`src/rtl/pmem_req_scheduler.sv`:
```
// Arbitrates the single cacheline-adaptor line port among I-miss, D-miss and
// the stream-buffer prefetcher: one owner per transaction, D-first with I anti-starvation.
module pmem_req_scheduler #(
  parameter int STARVE_LIMIT = 4,
  parameter bit PF_ENABLE    = 1'b1
) (
  input  logic         clk,
  input  logic         rst,
  input  logic [31:0]  i_addr,
  input  logic         i_read,
  output logic         i_resp,
  input  logic [31:0]  d_addr,
  input  logic [255:0] d_wdata,
  input  logic         d_read,
  input  logic         d_write,
  output logic         d_resp,
  input  logic [31:0]  pf_addr,
  input  logic         pf_read,
  output logic         pf_resp,
  output logic [255:0] line_rdata,
  output logic [31:0]  c_addr,
  output logic [255:0] c_wdata,
  output logic         c_read,
  output logic         c_write,
  input  logic [255:0] c_rdata,
  input  logic         c_resp,
  output logic [1:0]   owner,
  output logic         busy
);

  typedef enum logic [2:0] {IDLE, OWN_I, OWN_D, OWN_PF, DONE} state_t;

  localparam logic [3:0] LIMIT = 4'(STARVE_LIMIT);

  state_t     state, state_nxt;
  logic [3:0] starve_cnt, starve_nxt;
  logic       pf_req, d_req, i_forced;

  assign pf_req     = PF_ENABLE ? pf_read : 1'b0;
  assign d_req      = d_read | d_write;
  assign i_forced   = (starve_cnt == LIMIT) && i_read;
  assign line_rdata = c_rdata;
  assign busy       = (state != IDLE);

  always_ff @(posedge clk) begin
    if (rst) begin
      state      <= IDLE;
      starve_cnt <= 4'd0;
    end else begin
      state      <= state_nxt;
      starve_cnt <= starve_nxt;
    end
  end

  always_comb begin
    state_nxt  = state;
    starve_nxt = starve_cnt;
    c_addr     = 32'd0;
    c_wdata    = 256'd0;
    c_read     = 1'b0;
    c_write    = 1'b0;
    i_resp     = 1'b0;
    d_resp     = 1'b0;
    pf_resp    = 1'b0;
    owner      = 2'd0;
    case (state)
      IDLE: begin
        if (d_req && !i_forced) begin
          state_nxt  = OWN_D;
          starve_nxt = !i_read ? 4'd0 :
                       (starve_cnt >= LIMIT) ? LIMIT : starve_cnt + 4'd1;
        end else if (i_read) begin
          state_nxt  = OWN_I;
          starve_nxt = 4'd0;
        end else if (pf_req) begin
          state_nxt  = OWN_PF;
        end
      end
      // Owner inputs are passed through live; a dropped request just idles the
      // adaptor and only c_resp ends the transaction.
      OWN_I: begin
        owner  = 2'd1;
        c_addr = i_addr;
        c_read = i_read;
        if (c_resp) begin
          i_resp    = !rst;
          state_nxt = DONE;
        end
      end
      OWN_D: begin
        owner   = 2'd2;
        c_addr  = d_addr;
        c_wdata = d_wdata;
        c_write = d_write;
        c_read  = d_read & ~d_write;
        if (c_resp) begin
          d_resp    = !rst;
          state_nxt = DONE;
        end
      end
      OWN_PF: begin
        owner  = 2'd3;
        c_addr = pf_addr;
        c_read = pf_read;
        if (c_resp) begin
          pf_resp   = !rst;
          state_nxt = DONE;
        end
      end
      DONE:    state_nxt = IDLE;
      default: state_nxt = IDLE;
    endcase
  end

endmodule

```
`config.mk`:
```
export PLATFORM = asap7
export DESIGN_NAME = pmem_req_scheduler
export DESIGN_NICKNAME = d
export VERILOG_FILES = /design/src/rtl/pmem_req_scheduler.sv
export SDC_FILE = /design/constraint.sdc
export NUM_CORES = 1
export LEC_CHECK = 0
export BUFFER_PORTS_ARGS = -buffer_cell BUFx2_ASAP7_75t_R
export CORE_AREA = 1 1 38.8 39
export CORNER = BC
export DETAILED_ROUTE_END_ITERATION = 8
export DIE_AREA = 0 0 39.8 40
export GPL_TIMING_DRIVEN = 0
export HOLD_SLACK_MARGIN = 8.0
export PLACE_DENSITY = 0.3
export SYNTH_ARGS = -nofsm -noshare
export SYNTH_HDL_FRONTEND = slang
export SYNTH_SLANG_ARGS = --single-unit
```
`constraint.sdc`:
```
# times in ps, capacitances in fF
create_clock -name clk -period 190 [get_ports clk]
set_input_delay 38 -clock clk [delete_from_list [all_inputs] [get_ports clk]]
set_output_delay 38 -clock clk [all_outputs]
set_load 5 [all_outputs]
```
`asap7_excerpts/config.mk`:
```
# Excerpt of asap7/config.mk
# A value set with ?= is a default, which the design's own settings replace.
export DONT_USE_CELLS          = *x1p*_ASAP7* *xp*_ASAP7*
export DONT_USE_CELLS          += SDF* ICG*
export IO_PLACER_H             ?= M4
export IO_PLACER_V             ?= M5
export PLACE_DENSITY ?= 0.60
export MIN_ROUTING_LAYER       ?= M2
export MIN_CLK_ROUTING_LAYER   ?= M4
export MAX_ROUTING_LAYER       ?= M7
```
`asap7_excerpts/tech.lef`:
```
# Excerpt of asap7/lef/asap7_tech_1x_201209.lef
LAYER M1
  TYPE ROUTING ;
  DIRECTION VERTICAL ;
  PITCH 0.036 ;
  WIDTH 0.018 ;
END M1
LAYER M2
  TYPE ROUTING ;
  DIRECTION HORIZONTAL ;
  WIDTH 0.018 ;
  PITCH 0.045 0.036 ;
END M2
LAYER M3
  TYPE ROUTING ;
  DIRECTION VERTICAL ;
  PITCH 0.036 ;
  WIDTH 0.018 ;
END M3
LAYER M4
  TYPE ROUTING ;
  DIRECTION HORIZONTAL ;
  PITCH 0.048 ;
  WIDTH 0.024 ;
END M4
LAYER M5
  TYPE ROUTING ;
  DIRECTION VERTICAL ;
  PITCH 0.048 ;
  WIDTH 0.024 ;
END M5
LAYER M6
  TYPE ROUTING ;
  DIRECTION HORIZONTAL ;
  PITCH 0.064 ;
  WIDTH 0.032 ;
END M6
LAYER M7
  TYPE ROUTING ;
  DIRECTION VERTICAL ;
  PITCH 0.064 ;
  WIDTH 0.032 ;
  TYPE ROUTING ;
  DIRECTION VERTICAL ;
END M7
# Excerpt of asap7/lef/asap7sc7p5t_28_R_1x_220121a.lef
SITE asap7sc7p5t
  CLASS CORE ;
  SIZE 0.054 BY 0.270 ;
END asap7sc7p5t
```
`asap7_excerpts/setRC.tcl`:
```
# Excerpt of asap7/setRC.tcl
# kohm/um and fF/um, for estimates until the routed wires are extracted.
set_layer_rc -layer M2 -resistance 4.62311E-02 -capacitance 1.84542E-01
set_layer_rc -layer M3 -resistance 3.63251E-02 -capacitance 1.53955E-01
set_layer_rc -layer M4 -resistance 2.03083E-02 -capacitance 1.89434E-01
set_layer_rc -layer M5 -resistance 1.93005E-02 -capacitance 1.71593E-01
set_layer_rc -layer M6 -resistance 1.18619E-02 -capacitance 1.76146E-01
set_layer_rc -layer M7 -resistance 1.25311E-02 -capacitance 1.47030E-01
set_wire_rc -signal -resistance 3.23151E-02 -capacitance 1.73323E-01
set_wire_rc -clock -resistance 5.13971E-02 -capacitance 1.44549E-01
```
`asap7_excerpts/cells.lib`:
```
/* Excerpt of the cell library that the flow read, with its values unchanged. It holds, for a
   selection of cell families, the type with the most instances after synthesis of run 1. Some cells
   of the worst setup path after synthesis of run 1 are included. Delay tables are given for some
   arcs of that path, cut to the rows and columns near its slews and loads. Further tables are
   examples, with their first few index points only. All files have the units and conditions of the
   first. Everything else is left out. */
/* asap7/lib/NLDM/asap7sc7p5t_AO_RVT_FF_nldm_211120.lib.gz */
library (asap7sc7p5t_AO_RVT_FF_nldm_211120) {
  delay_model : table_lookup;
  capacitive_load_unit (1,ff);
  leakage_power_unit : "1pW";
  time_unit : "1ps";
  voltage_unit : "1V";
  nom_temperature : 0;
  nom_voltage : 0.77;
  operating_conditions (PVT_0P77V_0C) {
    process : 1;
    temperature : 0;
    voltage : 0.77;
  }
  cell (AO21x1_ASAP7_75t_R) {
    area : 0.08748;
    leakage_power () {
      value : 82.0151;
    }
    pin (Y) {
      direction : output;
      function : "(A1 * A2) + (B)";
    }
    pin (A1) {
      direction : input;
      capacitance : 0.620008;
      rise_capacitance : 0.620008;
      fall_capacitance : 0.611597;
    }
    pin (A2) {
      direction : input;
      capacitance : 0.634173;
      rise_capacitance : 0.634173;
      fall_capacitance : 0.634001;
    }
    pin (B) {
      direction : input;
      capacitance : 0.634463;
      rise_capacitance : 0.626818;
      fall_capacitance : 0.634463;
    }
  }
}
/* asap7/lib/NLDM/asap7sc7p5t_INVBUF_RVT_FF_nldm_220122.lib.gz */
library (asap7sc7p5t_INVBUF_RVT_FF_nldm_211120) {
  lu_table_template (delay_template_7x7_x1) {
    variable_1 : input_net_transition;
    variable_2 : total_output_net_capacitance;
  }
  power_lut_template (power_template_7x7_x1) {
    variable_1 : input_transition_time;
    variable_2 : total_output_net_capacitance;
  }
  cell (BUFx12f_ASAP7_75t_R) {
    area : 0.26244;
    pin (Y) {
      direction : output;
      function : "A";
      timing () {
        related_pin : "A";
        timing_sense : positive_unate;
        timing_type : combinational;
        cell_rise (delay_template_7x7_x1) {
          index_1 ("10, 20");
          index_2 ("11.52, 23.04");
          values ( \
            "15.1454, 18.3575", \
            "17.655, 20.8807" \
          );
        }
      }
    }
    pin (A) {
      direction : input;
      capacitance : 2.60175;
      rise_capacitance : 2.60175;
      fall_capacitance : 2.59691;
    }
  }
  cell (BUFx2_ASAP7_75t_R) {
    area : 0.0729;
    leakage_power () {
      value : 86.9786;
    }
    pin (Y) {
      direction : output;
      function : "A";
      internal_power () {
        related_pin : "A";
        rise_power (power_template_7x7_x1) {
          index_1 ("5, 10");
          index_2 ("1.44, 2.88");
          values ( \
            "0.225307, 0.235589", \
            "0.218563, 0.227516" \
          );
        }
      }
    }
    pin (A) {
      direction : input;
      capacitance : 0.577042;
      rise_capacitance : 0.577042;
      fall_capacitance : 0.576706;
    }
  }
  cell (BUFx6f_ASAP7_75t_R) {
    area : 0.1458;
    pin (Y) {
      direction : output;
      function : "A";
      timing () {
        related_pin : "A";
        timing_sense : positive_unate;
        timing_type : combinational;
        cell_rise (delay_template_7x7_x1) {
          index_1 ("10, 20");
          index_2 ("5.76, 11.52, 23.04");
          values ( \
            "14.4453, 17.3573, 22.7503", \
            "17.0001, 19.9247, 25.3504" \
          );
        }
        cell_fall (delay_template_7x7_x1) {
          index_1 ("10, 20");
          index_2 ("5.76, 11.52, 23.04");
          values ( \
            "14.9841, 17.745, 22.5971", \
            "18.0847, 20.795, 25.6444" \
          );
        }
      }
    }
    pin (A) {
      direction : input;
      capacitance : 1.33316;
      rise_capacitance : 1.33316;
      fall_capacitance : 1.32962;
    }
  }
  cell (INVx1_ASAP7_75t_R) {
    area : 0.04374;
    leakage_power () {
      value : 32.6162;
    }
    pin (Y) {
      direction : output;
      function : "!A";
    }
    pin (A) {
      direction : input;
      capacitance : 0.683716;
      rise_capacitance : 0.683678;
      fall_capacitance : 0.683716;
    }
  }
  cell (INVx6_ASAP7_75t_R) {
    area : 0.11664;
    pin (Y) {
      direction : output;
      function : "!A";
      timing () {
        related_pin : "A";
        timing_sense : negative_unate;
        timing_type : combinational;
        cell_rise (delay_template_7x7_x1) {
          index_1 ("10, 20, 40");
          index_2 ("5.76, 11.52, 23.04");
          values ( \
            "7.34842, 10.0956, 15.4003", \
            "9.58456, 13.2167, 18.8423", \
            "12.6889, 17.5425, 24.853" \
          );
        }
      }
    }
    pin (A) {
      direction : input;
      capacitance : 3.86653;
      rise_capacitance : 3.86653;
      fall_capacitance : 3.86425;
    }
  }
}
/* asap7/lib/NLDM/asap7sc7p5t_SIMPLE_RVT_FF_nldm_211120.lib.gz */
library (asap7sc7p5t_SIMPLE_RVT_FF_nldm_250407) {
  lu_table_template (delay_template_7x7) {
    variable_1 : input_net_transition;
    variable_2 : total_output_net_capacitance;
  }
  power_lut_template (power_template_7x7) {
    variable_1 : input_transition_time;
    variable_2 : total_output_net_capacitance;
  }
  cell (AND2x2_ASAP7_75t_R) {
    area : 0.08748;
    cell_leakage_power : 91.3895;
    leakage_power () {
      value : 91.3895;
    }
    pin (Y) {
      direction : output;
      function : "(A * B)";
      timing () {
        related_pin : "B";
        timing_sense : positive_unate;
        timing_type : combinational;
        cell_rise (delay_template_7x7) {
          index_1 ("5, 10, 20");
          index_2 ("2.88, 5.76");
          values ( \
            "17.064, 21.3821", \
            "18.5079, 22.8394", \
            "21.1732, 25.5252" \
          );
        }
      }
      internal_power () {
        related_pin : "B";
        rise_power (power_template_7x7) {
          index_1 ("5, 10");
          index_2 ("1.44, 2.88, 5.76");
          values ( \
            "0.577474, 0.596758, 0.615319", \
            "0.568742, 0.585598, 0.606037" \
          );
        }
      }
    }
    pin (A) {
      direction : input;
      capacitance : 0.565527;
      rise_capacitance : 0.565527;
      fall_capacitance : 0.554236;
    }
    pin (B) {
      direction : input;
      capacitance : 0.577011;
      rise_capacitance : 0.576139;
      fall_capacitance : 0.577011;
    }
  }
  cell (AND3x4_ASAP7_75t_R) {
    area : 0.20412;
    pin (Y) {
      direction : output;
      function : "(A * B * C)";
      timing () {
        related_pin : "C";
        timing_sense : positive_unate;
        timing_type : combinational;
        cell_rise (delay_template_7x7) {
          index_1 ("5, 10, 20");
          index_2 ("2.88, 5.76, 11.52, 23.04");
          values ( \
            "20.7938, 23.747, 28.6448, 37.1384", \
            "21.6579, 24.6117, 29.5085, 37.9945", \
            "23.0752, 26.0258, 30.9204, 39.426" \
          );
        }
      }
    }
    pin (A) {
      direction : input;
      capacitance : 1.08526;
      rise_capacitance : 1.08323;
      fall_capacitance : 1.08526;
    }
    pin (B) {
      direction : input;
      capacitance : 1.04071;
      rise_capacitance : 1.04071;
      fall_capacitance : 1.00843;
    }
    pin (C) {
      direction : input;
      capacitance : 1.07619;
      rise_capacitance : 1.07619;
      fall_capacitance : 1.0428;
    }
  }
}
/* asap7/lib/NLDM/asap7sc7p5t_SEQ_RVT_FF_nldm_220123.lib */
library (asap7sc7p5t_SEQ_RVT_FF_nldm_220123) {
  lu_table_template (delay_template_7x7) {
    variable_1 : input_net_transition;
    variable_2 : total_output_net_capacitance;
  }
  cell (DFFHQNx1_ASAP7_75t_R) {
    area : 0.2916;
    leakage_power () {
      value : 150.698;
    }
    pin (QN) {
      direction : output;
      function : "IQN";
      timing () {
        related_pin : "CLK";
        timing_sense : non_unate;
        timing_type : rising_edge;
        cell_fall (delay_template_7x7) {
          index_1 ("5, 10");
          index_2 ("0.72, 1.44");
          values ( \
            "32.221, 35.789", \
            "33.746, 37.3171" \
          );
        }
      }
    }
    pin (CLK) {
      direction : input;
      capacitance : 0.52201;
      rise_capacitance : 0.517449;
      fall_capacitance : 0.52201;
    }
    pin (D) {
      direction : input;
      capacitance : 0.62135;
      rise_capacitance : 0.62135;
      fall_capacitance : 0.619256;
    }
    ff (IQN,IQNN) {
      clocked_on : "CLK";
      next_state : "!D";
    }
  }
}
```
# --- After elaboration in Yosys (flattened, before gate mapping) ---
# Cells that the tools add are included.
op_classes:
  addsub: 1
  n_lt_le_gt_ge: 1
  n_eq_ne: 6
  mux: 18
  n_bitwise: 3
  reduce_logical: 10
op_table:
  columns: ["op", "n"]
  rows:
  - ["$mux 256", 1]
  - ["$pmux 32 s3", 1]
  - ["$mux 4", 4]
  - ["$mux 3", 4]
  - ["$eq 3x2->1 const B", 2]
  - ["$pmux 2 s3", 1]
  - ["$pmux 3 s2", 1]
  - ["$mux 1", 5]
  - ["$add 4x1->4 const B", 1]
  - ["$eq 4x3->1 const B", 1]
  - ["$ge 4x3->1 const B", 1]
  - ["$ne 4x4->1 const B", 1]
  - ["$reduce_and 2->1", 2]
  - ["$eq 3x1->1 const B", 1]
  - ["$logic_not 3->1", 1]
  - ["$pmux 1 s3", 1]
  - ["$reduce_bool 3->1", 1]
  - ["$reduce_or 3->1", 1]
  - ["$logic_and 1x1->1", 2]
  - ["$logic_not 1->1", 2]
  - ["$ne 2x1->1 const B", 1]
  - ["$reduce_bool 2->1", 1]
  - ["$and 1x1->1", 1]
  - ["$not 1->1", 1]
  - ["$or 1x1->1", 1]
word_totals:
  reg_bits: 7
  input_bits: 615
  output_inout_bits: 552
  wordCells: 41

# --- Longest topological paths before layout ---
# Gate-level depths: netlist of run 1.
logic_depth:
  depth_word: 6
  ltp_mapped: 6

# --- Worst setup path before layout of run 1 ---
# Ideal clock, no wire load.
synth_timing:
  path_type: "register to output"
  from: "register state[1]"
  to: "output c_wdata[68]"
  arrival_time_ps: 143.4
  required_ps: 152.0
  path_slack_ps: 8.6
  stages_incl_launch_ff: 7
  n_path_buf: 3
  path_cell_list: "DFFHQNx1 > BUFx6f > INVx6 > AND3x4 > BUFx12f > BUFx6f > AND2x2"
synth_via:
  elab_chain_cells: 2
synth_rtl:
  columns: ["item", "line_no", "source"]
  rows:
  - ["start: declaration", "35", "state_t state, state_nxt;"]
  - ["start signal: assignment", "50", "state <= state_nxt;"]
  - ["$eq 3x2->1", "66", "case (state)"]
  - ["$mux 256", "66", null]
  - ["end: declaration", "22", "output logic [255:0] c_wdata,"]
# No other way between the ends.

# --- Worst setup path after layout of run 1 ---
layout_timing:
  from: "register state[1]"
  to: "output c_wdata[175]"
# The elaborated chain is that of the path after synthesis.

# --- Use of the excerpt's cells after synthesis of run 1 ---
synth_cells_by_type:
  columns: ["cell", "n", "area_um2"]
  rows:
  - ["AND2x2", 308, 26.944]
  - ["BUFx2", 273, 19.902]
  - ["AO21x1", 34, 2.974]
  - ["BUFx6f", 22, 3.208]
  - ["DFFHQNx1", 6, 1.750]
  - ["INVx1", 6, 0.262]
  - ["BUFx12f", 3, 0.787]
  - ["AND3x4", 2, 0.408]
  - ["INVx6", 1, 0.117]
  - ["types not in the excerpt (14)", 81, 10.031]
  - ["all cells", 736, 66.383]

# --- Worst setup path after synthesis of run 1, arc by arc ---
# Ideal clock, no wire load.
synth_path_start:
  path_type: "register to output"
  launch_clk_at_ps: 0.0
synth_path_arcs:
  columns: ["cell", "arc", "edges", "in_slew_ps", "fanout", "load_cap_fF", "arc_delay_ps", "t_out_ps"]
  rows:
  - ["DFFHQNx1", "CLK -> QN", "rise -> fall", 0.0, 1, 1.33, 33.7, 33.7]
  - ["BUFx6f", "A -> Y", "fall -> fall", 16.7, 9, 9.20, 18.7, 52.4]
  - ["INVx6", "A -> Y", "fall -> rise", 11.4, 10, 6.48, 8.0, 60.4]
  - ["AND3x4", "C -> Y", "rise -> rise", 9.8, 7, 8.84, 27.2, 87.6]
  - ["BUFx12f", "A -> Y", "rise -> rise", 19.8, 10, 14.60, 18.5, 106.1]
  - ["BUFx6f", "A -> Y", "rise -> rise", 12.5, 10, 6.78, 15.6, 121.7]
  - ["AND2x2", "B -> Y", "rise -> rise", 10.2, 1, 5.00, 21.8, 143.4]
synth_capture:
  arrival_time_ps: 143.4
  required_ps: 152.0
  path_slack_ps: 8.6

==> out/metrics.json, run 1 <==
{
  "cell_chain_of_the_critical_path": "BUFx6f -> INVx6 -> AND3x4 -> BUFx12f -> BUFx12f -> BUFx6f -> AND2x2 -> BUFx6f",
  "tritoncts": "done",
  "cap_viol_max_count": 0,
  "synth_sequential_area_ratio_pct": 2.64,
  "routedWlPerCell_um": 4.54,
  "critical-path-top-cell-by-count": "BUFx6f_ASAP7_75t_R",
  "numPortBuffers": 909,
  "vias": 11000,
  "syn2layout_area_growth_pct": 153,
  "routed_wire_length_mm": 9.21,
  "number_of_top_level_design_ports": 1167,
  "dr_wl_m4_mm": 1.92,
  "yosys.cell_types.count": 23,
  "dieHeight_um": 40,
  "grt_max_degree": 11,
  "initial_standard_cell_utilization_of_the_core_pct": 4.65,
  "finalCoreUtilization_pct": 11.8,
  "drc": 0,
  "tightestPinTransition_ps": 42.8,
  "fin_worst_skew_ps": 0.442,
  "worst-r2r-setup-slack_ps": 33,
  "drt-m2-wl_mm": 2.58,
  "post-route-min-period_ps": 254,
  "ys.warnings.count": 1,
  "p_int_uw": 1570,
  "detailedRoute.firstIterationViolations": 59,
  "critical_path.reg2reg.startpoint": "state[1]$_SDFFE_PP0P_",
  "finalWeightedCongestion": 0.629,
  "count_of_state_elements_after_synthesis": 6,
  "switching_fraction_pct": 47.5,
  "grt_pass1_wl_mm": 11.1,
  "status": "finished, violations left",
  "grt_pass1_vias": 11200,
  "startpoint_type": "flop",
  "share_seq_of_total_power_pct": 2.0,
  "crit_slowest_cell": "DFFHQNx1_ASAP7_75t_R",
  "cp_max_fo": 10,
  "globalRoute.totalOverflow": 0,
  "worst_ep_arrival_time_ps": 216,
  "power.total_uw": 2990,
  "rr_worst_depth": 6,
  "timing_hold_violations_final": 0,
  "class_of_the_most_critical_hold_timing_path": "primary input to flop",
  "synthesis.nets": 1351,
  "floorplan.rows": 140,
  "power-per-cell-area_mw_per_mm2": 17800,
  "cts_buf_count": 3,
  "worst_ir_drop_vdd_v": 0.00417,
  "coreArea_mm2": 0.00143,
  "final_layout_size_suffix_gt1_share_pct": 94.3,
  "unrepaired_setup_endpoints_after_global_routing": "yes",
  "clk_path_buf_depth": 2,
  "cellLeakagePower_uw": 0.130,
  "clock_share_of_power_pct": 3.0,
  "path_class": "flop to output port",
  "clock-root-buffer": "BUFx8_ASAP7_75t_R",
  "post_layout_nonfiller_instances": 2026,
  "insertion_delay_ps": 32,
  "drt_pass1_iterations": 4,
  "endpoint_kind": "output port",
  "vias_per_cell": 5.43,
  "setup_violation_total_in_the_final_timing_report": 296,
  "htree_levels": 1,
  "timing.critical_path.slowest_cell_delay_ps": 36,
  "syn-cell-area_um2": 66.4,
  "track_usage_pct": 6.45,
  "final-max-slew-violation-count": 0,
  "die_area_mm2": 0.00159,
  "m3_length_mm": 3.15,
  "dpl.cell_count": 1996,
  "die_w_um": 39.8,
  "crit_buf_inv": 6,
  "whs_path_depth": 3,
  "timing.hold.worst.start": "rst",
  "holdBufCountCts": 0,
  "achievable-frequency_mhz": 3940,
  "p_sw_uw": 1420,
  "violated_checks": "setup timing",
  "clock-sinks": 6,
  "hpwl_mm": 8.68,
  "power_frac_comb_pct": 95.0,
  "synthesis.area_per_instance_um2": 0.0902,
  "drt.antenna.violating_nets": 0,
  "timing.slew.headroom_pct": 86.6,
  "cell_count_after_synthesis": 736,
  "setup_ws_ps": -64.0,
  "critical_path.reg2reg.endpoint": "starve_cnt[2]$_SDFFE_PP0P_",
  "layout_worst_path_cycle_share_pct": 134,
  "nets": 2292,
  "cts.clk_slew.worst_paths_ps": 7,
  "top_family_by_delay_on_critical_path": "buffers and inverters",
  "critPathRequiredTime_ps": 152,
  "num_antenna_cells": 0,
  "worstHoldEndpoint": "state[0]$_SDFFE_PP0P_"
}
## repair_timing
action                     in CTS  in global routing
setup buffers                   6                  2
setup endpoints to repair     295                295
cloned                          9                 10
pin swaps                      28                  2
gates resized for setup       556                140
## layout by cell type (no fill, tap or decap), types with 5 or more instances in the layout
cell type,Yosys,routed
AND2x2_ASAP7_75t_R,308,220
AND2x4_ASAP7_75t_R,20,108
AO21x1_ASAP7_75t_R,34,34
AO22x1_ASAP7_75t_R,32,31
AO32x1_ASAP7_75t_R,5,5
BUFx12f_ASAP7_75t_R,3,32
BUFx2_ASAP7_75t_R,273,954
BUFx3_ASAP7_75t_R,4,62
BUFx4f_ASAP7_75t_R,0,40
BUFx6f_ASAP7_75t_R,22,150
DFFHQNx1_ASAP7_75t_R,6,6
INVx1_ASAP7_75t_R,6,6
## cell usage after synthesis (all sizes together)
cell type,number,area (um2)
AND2,328,29.9
AND3,6,0.758
AND5,2,0.233
AO21,34,2.97
AO22,32,4.20
AO32,5,0.583
BUF,302,24.2
DFFHQN,6,1.75
INV,7,0.379
NAND2,2,0.175
NOR2,4,0.350
OA21,3,0.306
OA211,1,0.117
OAI21,1,0.117
OR2,1,0.0875
OR3,1,0.0875
XOR2,1,0.160
## final cells by class
| cell class | count | area (um2) |
|---|---|---|
| Fill cell | 5769 | 1260 |
| Timing Repair Buffer | 936 | 83.3 |
| Multi-Input combinational cell | 421 | 45.2 |
| Buffer | 302 | 26.6 |
| Tap cell | 351 | 10.2 |
| Sequential cell | 6 | 1.75 |
| Clock buffer | 3 | 0.525 |
| Inverter | 7 | 0.379 |
## worst max-delay path by stage
| stage | from | endpoint | cells after the start | slack, ps |
|---|---|---|---|---|
| after floorplan | state[1]$_SDFFE_PP0P_ | c_wdata[68] | 6 | 9 |
| after global placement | state[1]$_SDFFE_PP0P_ | c_wdata[129] | 7 | -46 |
| after detailed placement | state[1]$_SDFFE_PP0P_ | c_wdata[127] | 7 | -46 |
| after CTS | state[1]$_SDFFE_PP0P_ | c_wdata[225] | 8 | -69 |
| after global routing | state[1]$_SDFFE_PP0P_ | c_wdata[228] | 8 | -77 |
| final | state[1]$_SDFFE_PP0P_ | c_wdata[175] | 8 | -64 |
## per-stage QoR
step / hold WS (ps) / instance area (um2) / TNS, ps / worst slack (ps)
5_1_grt: 28.1 / 168 / -20579 / -76.7
6_report: 27.1 / 168 / -16897 / -64.0
4_1_cts: 26.1 / 162 / -17848 / -68.8
3_5_place_dp: 60.8 / 143 / -9678 / -45.6
2_1_floorplan: 45.9 / 66.4 / 0 / 8.58
3_3_place_gp: 60.7 / 143 / -9921 / -46.0
## worst register-to-register path: stages (launching register included)
cell and delay (ps):
DFFHQNx1_ASAP7_75t_R 37, BUFx6f_ASAP7_75t_R 16, BUFx3_ASAP7_75t_R 14, AND3x4_ASAP7_75t_R 22
OA21x2_ASAP7_75t_R 24, AO21x1_ASAP7_75t_R 16, AND3x1_ASAP7_75t_R 17
## registers in the layout, summed over array words and instances (netlist names)
register / flops
starve_cnt: 3
state: 3
## power by group through the flow
stage | Combinational, uW | Clock [uW] | Sequential, uW
floorplan | 1450 | 0 | 59.4
global placement | 2310 | 0 | 60.0
detailed placement | 2300 | 0 | 60.0
CTS | 2730 | 91.5 | 59.0
global route | 2940 | 93.7 | 59.3
finish | 2840 | 90.8 | 59.0
## per-layer routing
layer  part of all wire, %  up-vias  GRT usage (%)
M4                      21      561           6.79
M6                    0.63        0          0.399
M7                       0        -              0
M2                      28     4994           9.81
M5                      16       26           6.30
M3                      34     1509           9.77
M1                       -     3909              -
## logic make-up after synthesis
logic type / share of synthesized area (%)
xor+xnor: 0.242
simple gates: 47.5
compound gates: 12.5
flops: 2.64
buf+inv: 37.1
No activity file was read; power rests on OpenSTA's default activity.
==> inputs of run 2 (changes only) <==
BUFFER_PORTS_ARGS = -buffer_cell BUFx4_ASAP7_75t_R   (was -buffer_cell BUFx2_ASAP7_75t_R)
==> run 2 against run 1 <==
Effect of this change: the run still ends with setup timing unresolved; sequential power hardly changed; sequential share of layout area is 0.12 points lower; die area stayed put.
==> out/metrics.json, run 2 (same netlist as run 1, synthesis figures left out) <==
{
  "status": "finished, violations left",
  "violated_checks": "setup timing",
  "track_usage": {"value": 6.64, "unit": "%", "change": "+0.19 points"},
  "drt_pass1_iterations": {"value": 4, "change": "unchanged"},
  "postPlaceCellArea": {"value": 169, "unit": "um2", "change": "+19%"},
  "clock-sinks": {"value": 6, "change": "unchanged"},
  "num_antenna_cells": {"value": 0, "change": "unchanged"},
  "p_int": {"value": 1800, "unit": "uW", "change": "+15%"},
  "number_of_top_level_design_ports": {"value": 1167, "change": "unchanged"},
  "use_m4": {"value": 7.59, "unit": "%", "change": "+0.80 points"},
  "grt_pass1_wl": {"value": 11.5, "unit": "mm", "change": "+4.1%"},
  "unrepaired_setup_endpoints_after_global_routing": "yes",
  "floorplan.rows": {"value": 140, "change": "unchanged"},
  "dr_wl_m4": {"value": 2.12, "unit": "mm", "change": "+10%"},
  "finalWeightedCongestion": {"value": 0.613, "change": "-2.5%"},
  "setup_ws": {"value": -66.5, "unit": "ps", "change": "-2.49 ps"},
  "achievable-frequency": {"value": 3900, "unit": "MHz", "change": "-0.97%"},
  "path_class": "flop to output port",
  "m3_length": {"value": 3.31, "unit": "mm", "change": "+4.8%"},
  "whs_path_depth": {"value": 3, "change": "unchanged"},
  "die_w": {"value": 39.8, "unit": "um", "change": "unchanged"},
  "cp_max_fo": {"value": 10, "change": "unchanged"},
  "hpwl": {"value": 8.91, "unit": "mm", "change": "+2.6%"},
  "endpoint_kind": "output port",
  "rr_worst_depth": {"value": 7, "change": "+1"},
  "insertion_delay": {"value": 32, "unit": "ps", "change": "about the same"},
  "globalRoute.totalOverflow": {"value": 0, "change": "unchanged"},
  "timing.slew.headroom": {"value": 86.9, "unit": "%", "change": "+0.27 points"},
  "cap_viol_max_count": {"value": 0, "change": "unchanged"},
  "drt-m2-wl": {"value": 2.45, "unit": "mm", "change": "-4.7%"},
  "layout_worst_path_cycle_share": {"value": 135, "unit": "%", "change": "+1.3 points"},
  "detailedRoute.firstIterationViolations": {"value": 103, "change": "+75%"},
  "initial_standard_cell_utilization_of_the_core": {"value": 4.65, "unit": "%", "change": "unchanged"},
  "final-max-slew-violation-count": {"value": 0, "change": "unchanged"},
  "fin_worst_skew": {"value": 0.517, "unit": "ps", "change": "+0.0742 ps"},
  "grt_pass1_vias": {"value": 11500, "change": "+3.1%"},
  "tritoncts": "done",
  "final_layout_size_suffix_gt1_share": {"value": 94.2, "unit": "%", "change": "about the same"},
  "timing.hold.ws": {"value": 31.9, "unit": "ps", "change": "+4.79 ps"},
  "power_frac_comb": {"value": 95.4, "unit": "%", "change": "+0.4 points"},
  "timing_hold_violations_final": {"value": 0, "change": "unchanged"},
  "multiInputGateArea": {"value": 46.5, "unit": "um2", "change": "+3.1%"},
  "coreArea": {"value": 0.00143, "unit": "mm2", "change": "unchanged"},
  "most-common-layout-cells": "BUFx4_ASAP7_75t_R, BUFx2_ASAP7_75t_R, AND2x2_ASAP7_75t_R",
  "syn2layout_area_growth_pct": 186,
  "gr-max-usage-layer": "M3",
  "worst_ep_arrival_time": {"value": 219, "unit": "ps", "change": "+2 ps"},
  "class_of_the_most_critical_hold_timing_path": "primary input to flop",
  "use_m2": {"value": 9.67, "unit": "%", "change": "-0.14 points"},
  "vias_per_cell": {"value": 5.45, "change": "+0.34%"},
  "dpl.cell_count": {"value": 1996, "change": "unchanged"},
  "htree_levels": {"value": 1, "change": "unchanged"},
  "tightestPinTransition": {"value": 41.9, "unit": "ps", "change": "-0.857 ps"},
  "power-per-cell-area": {"value": 16900, "unit": "mW/mm2", "change": "-5.1%"},
  "grt.m3_usage": {"value": 10.4, "unit": "%", "change": "+0.68 points"},
  "clock_share_of_power": {"value": 2.8, "unit": "%", "change": "-0.2 points"},
  "nets": {"value": 2288, "change": "-0.17%"},
  "cellLeakagePower": {"value": 0.155, "unit": "uW", "change": "+19%"},
  "holdBufCountCts": {"value": 0, "change": "unchanged"},
  "p_sw": {"value": 1400, "unit": "uW", "change": "-1.2%"},
  "drt.antenna.violating_nets": {"value": 0, "change": "unchanged"},
  "setup_tns": {"value": -16860, "unit": "ps", "change": "+37.2 ps"},
  "drc": {"value": 0, "change": "unchanged"},
  "routed_wire_length": {"value": 9.35, "unit": "mm", "change": "+1.5%"},
  "seq_area": {"value": 1.75, "unit": "um2", "change": "unchanged"},
  "worst_ir_drop_vdd": {"value": 0.00521, "unit": "V", "change": "+25%"},
  "die_area": {"value": 0.00159, "unit": "mm2", "change": "unchanged"},
  "final_common_cell": "BUFx4_ASAP7_75t_R",
  "critPathRequiredTime": {"value": 152, "unit": "ps", "change": "about the same"},
  "finalCoreUtilization": {"value": 13.3, "unit": "%", "change": "+1.5 points"},
  "share_seq_of_total_power": {"value": 1.8, "unit": "%", "change": "-0.2 points"},
  "numPortBuffers": {"value": 909, "change": "unchanged"},
  "post_layout_nonfiller_instances": {"value": 2022, "change": "-0.20%"},
  "grt_max_degree": {"value": 11, "change": "unchanged"},
  "cts_buf_count": {"value": 3, "change": "unchanged"},
  "vias": {"value": 11000, "change": "+0.15%"},
  "post-route-min-period": {"value": 257, "unit": "ps", "change": "+2.49 ps"},
  "nFillCells": {"value": 5724, "change": "-0.78%"},
  "dieHeight": {"value": 40, "unit": "um", "change": "unchanged"},
  "clk_path_buf_depth": {"value": 2, "change": "unchanged"},
  "finalInstanceArea": {"value": 190, "unit": "um2", "change": "+13%"},
  "switching_fraction": {"value": 43.7, "unit": "%", "change": "-3.7 points"},
  "clock-root-buffer": "BUFx8_ASAP7_75t_R",
  "largestRegisters": "starve_cnt x3, state x3",
  "setup_violation_total_in_the_final_timing_report": {"value": 296, "change": "unchanged"},
  "routedWlPerCell": {"value": 4.62, "unit": "um", "change": "+1.7%"},
  "cts.clk_slew.worst_paths": {"value": 7, "unit": "ps", "change": "about the same"},
  "startpoint_type": "flop"
}
-- run 2: cell count changes in the layout (fill, tap and decap cells not counted), sizes merged --
cell,before,now
BUF,1241,1237
-- run 2: final timing paths --
kind	start	end	slack, ps
max	state[1]$_SDFFE_PP0P_	c_wdata[241]	-67
min	rst	state[1]$_SDFFE_PP0P_	32
max reg2reg	state[1]$_SDFFE_PP0P_	starve_cnt[2]$_SDFFE_PP0P_	5
min reg2reg	starve_cnt[2]$_SDFFE_PP0P_	starve_cnt[1]$_SDFFE_PP0P_	60
-- run 2: through the flow --
step | total power (uW) | setup slack (ps)
floorplan | 1510 | 8.58
global placement | 2700 | -47.8
detailed placement | 2690 | -48.0
CTS | 3180 | -72.2
global route | 3320 | -80.2
finish | 3210 | -66.5
-- run 2: what timing repair did --
action / CTS / global route
setup buffers: 8 / 1
resized for setup: 418 / 72
setup endpoints to repair: 296 / 297
pin swaps: 29 / 9
cloned: 10 / 5
-- run 2: critical path, stage by stage (launching register included) --
cell	delay, ps
DFFHQNx1_ASAP7_75t_R	36
BUFx6f_ASAP7_75t_R	17
INVx6_ASAP7_75t_R	5
AND3x4_ASAP7_75t_R	24
BUFx12f_ASAP7_75t_R	18
BUFx12f_ASAP7_75t_R	18
BUFx12f_ASAP7_75t_R	17
AND2x2_ASAP7_75t_R	17
BUFx6f_ASAP7_75t_R	14
-- run 2: layout make-up --
type,instances,share of cell area [%]
clock buffers,3,0.277
repair buffers,932,54.6
multi-input cells,421,24.5
flip-flops and latches,6,0.922
inverters,7,0.200
plain buffers,302,14.1
well taps,351,5.39
-- run 2: layer usage --
layer  up-vias  share of wire [%]
M2        5077                 26
M5          24                 16
M4         575                 23
M6           6               0.18
M7           -                  0
M3        1432                 35
M1        3901                  -
-- run 2: power groups by stage --
| stage | registers (uW) | clock network (uW) | logic, uW |
|---|---|---|---|
| 3_5_place_dp | 60.0 | 0 | 2630 |
| 4_1_cts | 59.1 | 90.4 | 3030 |
| 3_3_place_gp | 59.9 | 0 | 2640 |
| 6_report | 58.9 | 90.1 | 3060 |
| 5_1_grt | 59.4 | 92.2 | 3160 |
| 2_1_floorplan | 59.4 | 0 | 1450 |
==> inputs of run 3 (changes only) <==
SKIP_LAST_GASP = 1   (was not set)
==> run 3 against run 2 <==
Effect of this change: the flow still finishes with violations (setup timing); die area stayed put; critical endpoint is now c_wdata[179]; sequential power hardly changed; register-to-register slack hardly changed; largest cell class unchanged; combinational power is 2% lower; clock power hardly changed; routed wire length hardly changed; flip-flop and latch count stayed put; sequential share of layout area hardly changed; power is 1.9% lower; final cell count hardly changed; count of clock-buffer cells in the layout stayed put; maximum frequency is 0.11% lower.
==> out/metrics.json, run 3 (same netlist as run 1, synthesis figures left out) <==
{
  "status": "finished, violations left",
  "violated_checks": "setup timing",
  "drt_pass1_iterations": {"value": 4, "change": "unchanged"},
  "critical_path.reg2reg.endpoint": "starve_cnt[2]$_SDFFE_PP0P_",
  "num_antenna_cells": {"value": 0, "change": "unchanged"},
  "holdBufCountCts": {"value": 0, "change": "unchanged"},
  "cellLeakagePower": {"value": 0.149, "unit": "uW", "change": "-3.3%"},
  "setup_ws": {"value": -66.8, "unit": "ps", "change": "-0.288 ps"},
  "tightestPinTransition": {"value": 41.9, "unit": "ps", "change": "unchanged"},
  "setup_violation_total_in_the_final_timing_report": {"value": 296, "change": "unchanged"},
  "layout_worst_path_cycle_share": {"value": 135, "unit": "%", "change": "+0.15 points"},
  "finalWeightedCongestion": {"value": 0.613, "change": "unchanged"},
  "seq_area": {"value": 1.75, "unit": "um2", "change": "unchanged"},
  "most-common-layout-cells": "BUFx4_ASAP7_75t_R, BUFx2_ASAP7_75t_R, AND2x2_ASAP7_75t_R",
  "unrepaired_setup_endpoints_after_global_routing": "yes",
  "power-per-cell-area": {"value": 16900, "unit": "mW/mm2", "change": "-0.26%"},
  "syn2layout_area_growth_pct": 181,
  "initial_standard_cell_utilization_of_the_core": {"value": 4.65, "unit": "%", "change": "unchanged"},
  "p_int": {"value": 1760, "unit": "uW", "change": "-2.4%"},
  "post-route-min-period": {"value": 257, "unit": "ps", "change": "+0.288 ps"},
  "top_family_by_delay_on_critical_path": "buffers and inverters",
  "pre_cts_slack": {"value": -48.0, "unit": "ps", "change": "unchanged"},
  "hpwl": {"value": 8.91, "unit": "mm", "change": "unchanged"},
  "final_common_cell": "BUFx4_ASAP7_75t_R",
  "class_of_the_most_critical_hold_timing_path": "primary input to flop",
  "routedWlPerCell": {"value": 4.62, "unit": "um", "change": "about the same"},
  "nFillCells": {"value": 5740, "change": "+0.28%"},
  "switching_fraction": {"value": 44.0, "unit": "%", "change": "+0.28 points"},
  "power_frac_comb": {"value": 95.3, "unit": "%", "change": "about the same"},
  "achievable-frequency": {"value": 3890, "unit": "MHz", "change": "-0.11%"},
  "grt_pass1_vias": {"value": 11500, "change": "unchanged"},
  "routed_wire_length": {"value": 9.35, "unit": "mm", "change": "about the same"},
  "path_depth": {"value": 8, "change": "unchanged"},
  "timing.hold.worst.start": "rst",
  "die_w": {"value": 39.8, "unit": "um", "change": "unchanged"},
  "largestRegisters": "starve_cnt x3, state x3",
  "crit_start": "state[1]$_SDFFE_PP0P_",
  "multiInputGateArea": {"value": 45.1, "unit": "um2", "change": "-3.0%"},
  "vias_per_cell": {"value": 5.46, "change": "+0.22%"},
  "finalCoreUtilization": {"value": 13.1, "unit": "%", "change": "-0.21 points"},
  "number_of_top_level_design_ports": {"value": 1167, "change": "unchanged"},
  "cp_max_fo": {"value": 10, "change": "unchanged"},
  "endpoint": "c_wdata[179]",
  "power.total": {"value": 3150, "unit": "uW", "change": "-1.9%"},
  "vias": {"value": 11000, "change": "+0.27%"},
  "clock_share_of_power": {"value": 2.9, "unit": "%", "change": "about the same"},
  "startpoint_type": "flop",
  "cap_viol_max_count": {"value": 0, "change": "unchanged"},
  "endpoint_kind": "output port",
  "p_sw": {"value": 1390, "unit": "uW", "change": "-1.2%"},
  "nets": {"value": 2289, "change": "+0.044%"},
  "crit_slowest_cell": "DFFHQNx1_ASAP7_75t_R",
  "clk_path_buf_depth": {"value": 2, "change": "unchanged"},
  "dpl.cell_count": {"value": 1996, "change": "unchanged"},
  "track_usage": {"value": 6.64, "unit": "%", "change": "about the same"},
  "crit_buf_inv": {"value": 6, "change": "unchanged"},
  "drc": {"value": 0, "change": "unchanged"},
  "critical-path-top-cell-by-count": "BUFx12f_ASAP7_75t_R",
  "drt.antenna.violating_nets": {"value": 0, "change": "unchanged"},
  "timing_hold_violations_final": {"value": 0, "change": "unchanged"},
  "final-max-slew-violation-count": {"value": 0, "change": "unchanged"},
  "cell_chain_of_the_critical_path": "BUFx6f -> INVx6 -> AND3x4 -> BUFx12f -> BUFx12f -> BUFx12f -> AND2x2 -> BUFx4",
  "coreArea": {"value": 0.00143, "unit": "mm2", "change": "unchanged"},
  "cts.clk_slew.worst_paths": {"value": 7, "unit": "ps", "change": "about the same"},
  "detailedRoute.firstIterationViolations": {"value": 86, "change": "-17%"},
  "globalRoute.totalOverflow": {"value": 0, "change": "unchanged"},
  "die_area": {"value": 0.00159, "unit": "mm2", "change": "unchanged"},
  "final_layout_size_suffix_gt1_share": {"value": 94.2, "unit": "%", "change": "about the same"},
  "timing.slew.headroom": {"value": 86.9, "unit": "%", "change": "unchanged"},
  "tritoncts": "done",
  "dieHeight": {"value": 40, "unit": "um", "change": "unchanged"},
  "critical_path.reg2reg.startpoint": "state[1]$_SDFFE_PP0P_",
  "post_layout_nonfiller_instances": {"value": 2023, "change": "+0.049%"},
  "fin_worst_skew": {"value": 0.517, "unit": "ps", "change": "unchanged"},
  "floorplan.rows": {"value": 140, "change": "unchanged"},
  "clock-root-buffer": "BUFx8_ASAP7_75t_R",
  "insertion_delay": {"value": 32, "unit": "ps", "change": "about the same"},
  "critPathRequiredTime": {"value": 152, "unit": "ps", "change": "about the same"},
  "share_seq_of_total_power": {"value": 1.9, "unit": "%", "change": "about the same"},
  "grt_max_degree": {"value": 11, "change": "unchanged"},
  "worst_ir_drop_vdd": {"value": 0.00450, "unit": "V", "change": "-14%"},
  "htree_levels": {"value": 1, "change": "unchanged"},
  "grt_pass1_wl": {"value": 11.5, "unit": "mm", "change": "about the same"},
  "path_class": "flop to output port",
  "worst_ep_arrival_time": {"value": 219, "unit": "ps", "change": "about the same"},
  "worst-r2r-setup-slack": {"value": 4, "unit": "ps", "change": "about the same"},
  "rr_worst_depth": {"value": 7, "change": "unchanged"},
  "numPortBuffers": {"value": 909, "change": "unchanged"},
  "timing.critical_path.slowest_cell_delay": {"value": 36, "unit": "ps", "change": "about the same"},
  "clock-sinks": {"value": 6, "change": "unchanged"},
  "cts_buf_count": {"value": 3, "change": "unchanged"}
}
## run 3: changes by cell type in the layout (fill, tap and decap cells not counted)
cell	before	now
BUFx6f_ASAP7_75t_R	161	121
BUFx4_ASAP7_75t_R	759	793
AND2x2_ASAP7_75t_R	196	220
AND2x4_ASAP7_75t_R	132	108
BUFx4f_ASAP7_75t_R	6	15
BUFx12f_ASAP7_75t_R	32	31
BUFx3_ASAP7_75t_R	11	10
## run 3: metrics by stage
step / hold WS [ps] / TNS [ps] / cell area (um2)
final: 31.9 / -17119 / 187
after global routing: 32.2 / -20600 / 187
after CTS: 30.3 / -18457 / 184
after detailed placement: 59.2 / -10247 / 169
after global placement: 59.5 / -9995 / 169
after floorplan: 45.9 / 0 / 66.4
## run 3: worst min path at each step
stage / end / cells past startpoint / slack (ps)
5_1_grt: state[0]$_SDFFE_PP0P_ / 3 / 32
2_1_floorplan: state[0]$_SDFFE_PP0P_ / 2 / 46
6_report: state[1]$_SDFFE_PP0P_ / 3 / 32
3_3_place_gp: starve_cnt[1]$_SDFFE_PP0P_ / 2 / 59
4_1_cts: state[0]$_SDFFE_PP0P_ / 3 / 30
3_5_place_dp: starve_cnt[1]$_SDFFE_PP0P_ / 2 / 59
## run 3: power by group through the flow
stage,Clock [uW],Combinational (uW),Sequential [uW]
after floorplan,0,1450,59.4
after global placement,0,2640,59.9
after detailed placement,0,2630,60.0
after CTS,90.4,2980,59.1
after global routing,92.2,3100,59.4
final,90.1,3000,58.9
## run 3: final cells by class
class | count | share of cell area, %
sequential | 6 | 0.937
tap | 351 | 5.48
timing repair buffer | 933 | 54.6
inverter | 7 | 0.203
clock buffer | 3 | 0.281
buffer | 302 | 14.3
multi-input combinational | 421 | 24.2
## run 3: worst reg2reg max path, stage by stage (launching register included)
cell	delay, ps
DFFHQNx1_ASAP7_75t_R	38
BUFx6f_ASAP7_75t_R	16
BUFx3_ASAP7_75t_R	20
BUFx4f_ASAP7_75t_R	21
AND3x4_ASAP7_75t_R	24
OA21x2_ASAP7_75t_R	24
AO21x1_ASAP7_75t_R	17
AND3x1_ASAP7_75t_R	18
## run 3: repair_timing
action                                  CTS  global route
endpoints found under the setup margin  296           297
hold endpoints to repair                  0             0
cloned                                   10             6
pin swaps                                23             7
gates resized for setup                 345            47
setup buffers                             8             1
## run 3: per-layer routing
layer | GRT usage [%] | vias up | routed length [um]
M4 | 7.52 | 561 | 2100
M7 | 0 | - | 0
M6 | 0.101 | 8 | 15
M1 | - | 3903 | -
M5 | 6.02 | 22 | 1450
M2 | 9.77 | 5117 | 2480
M3 | 10.4 | 1434 | 3310
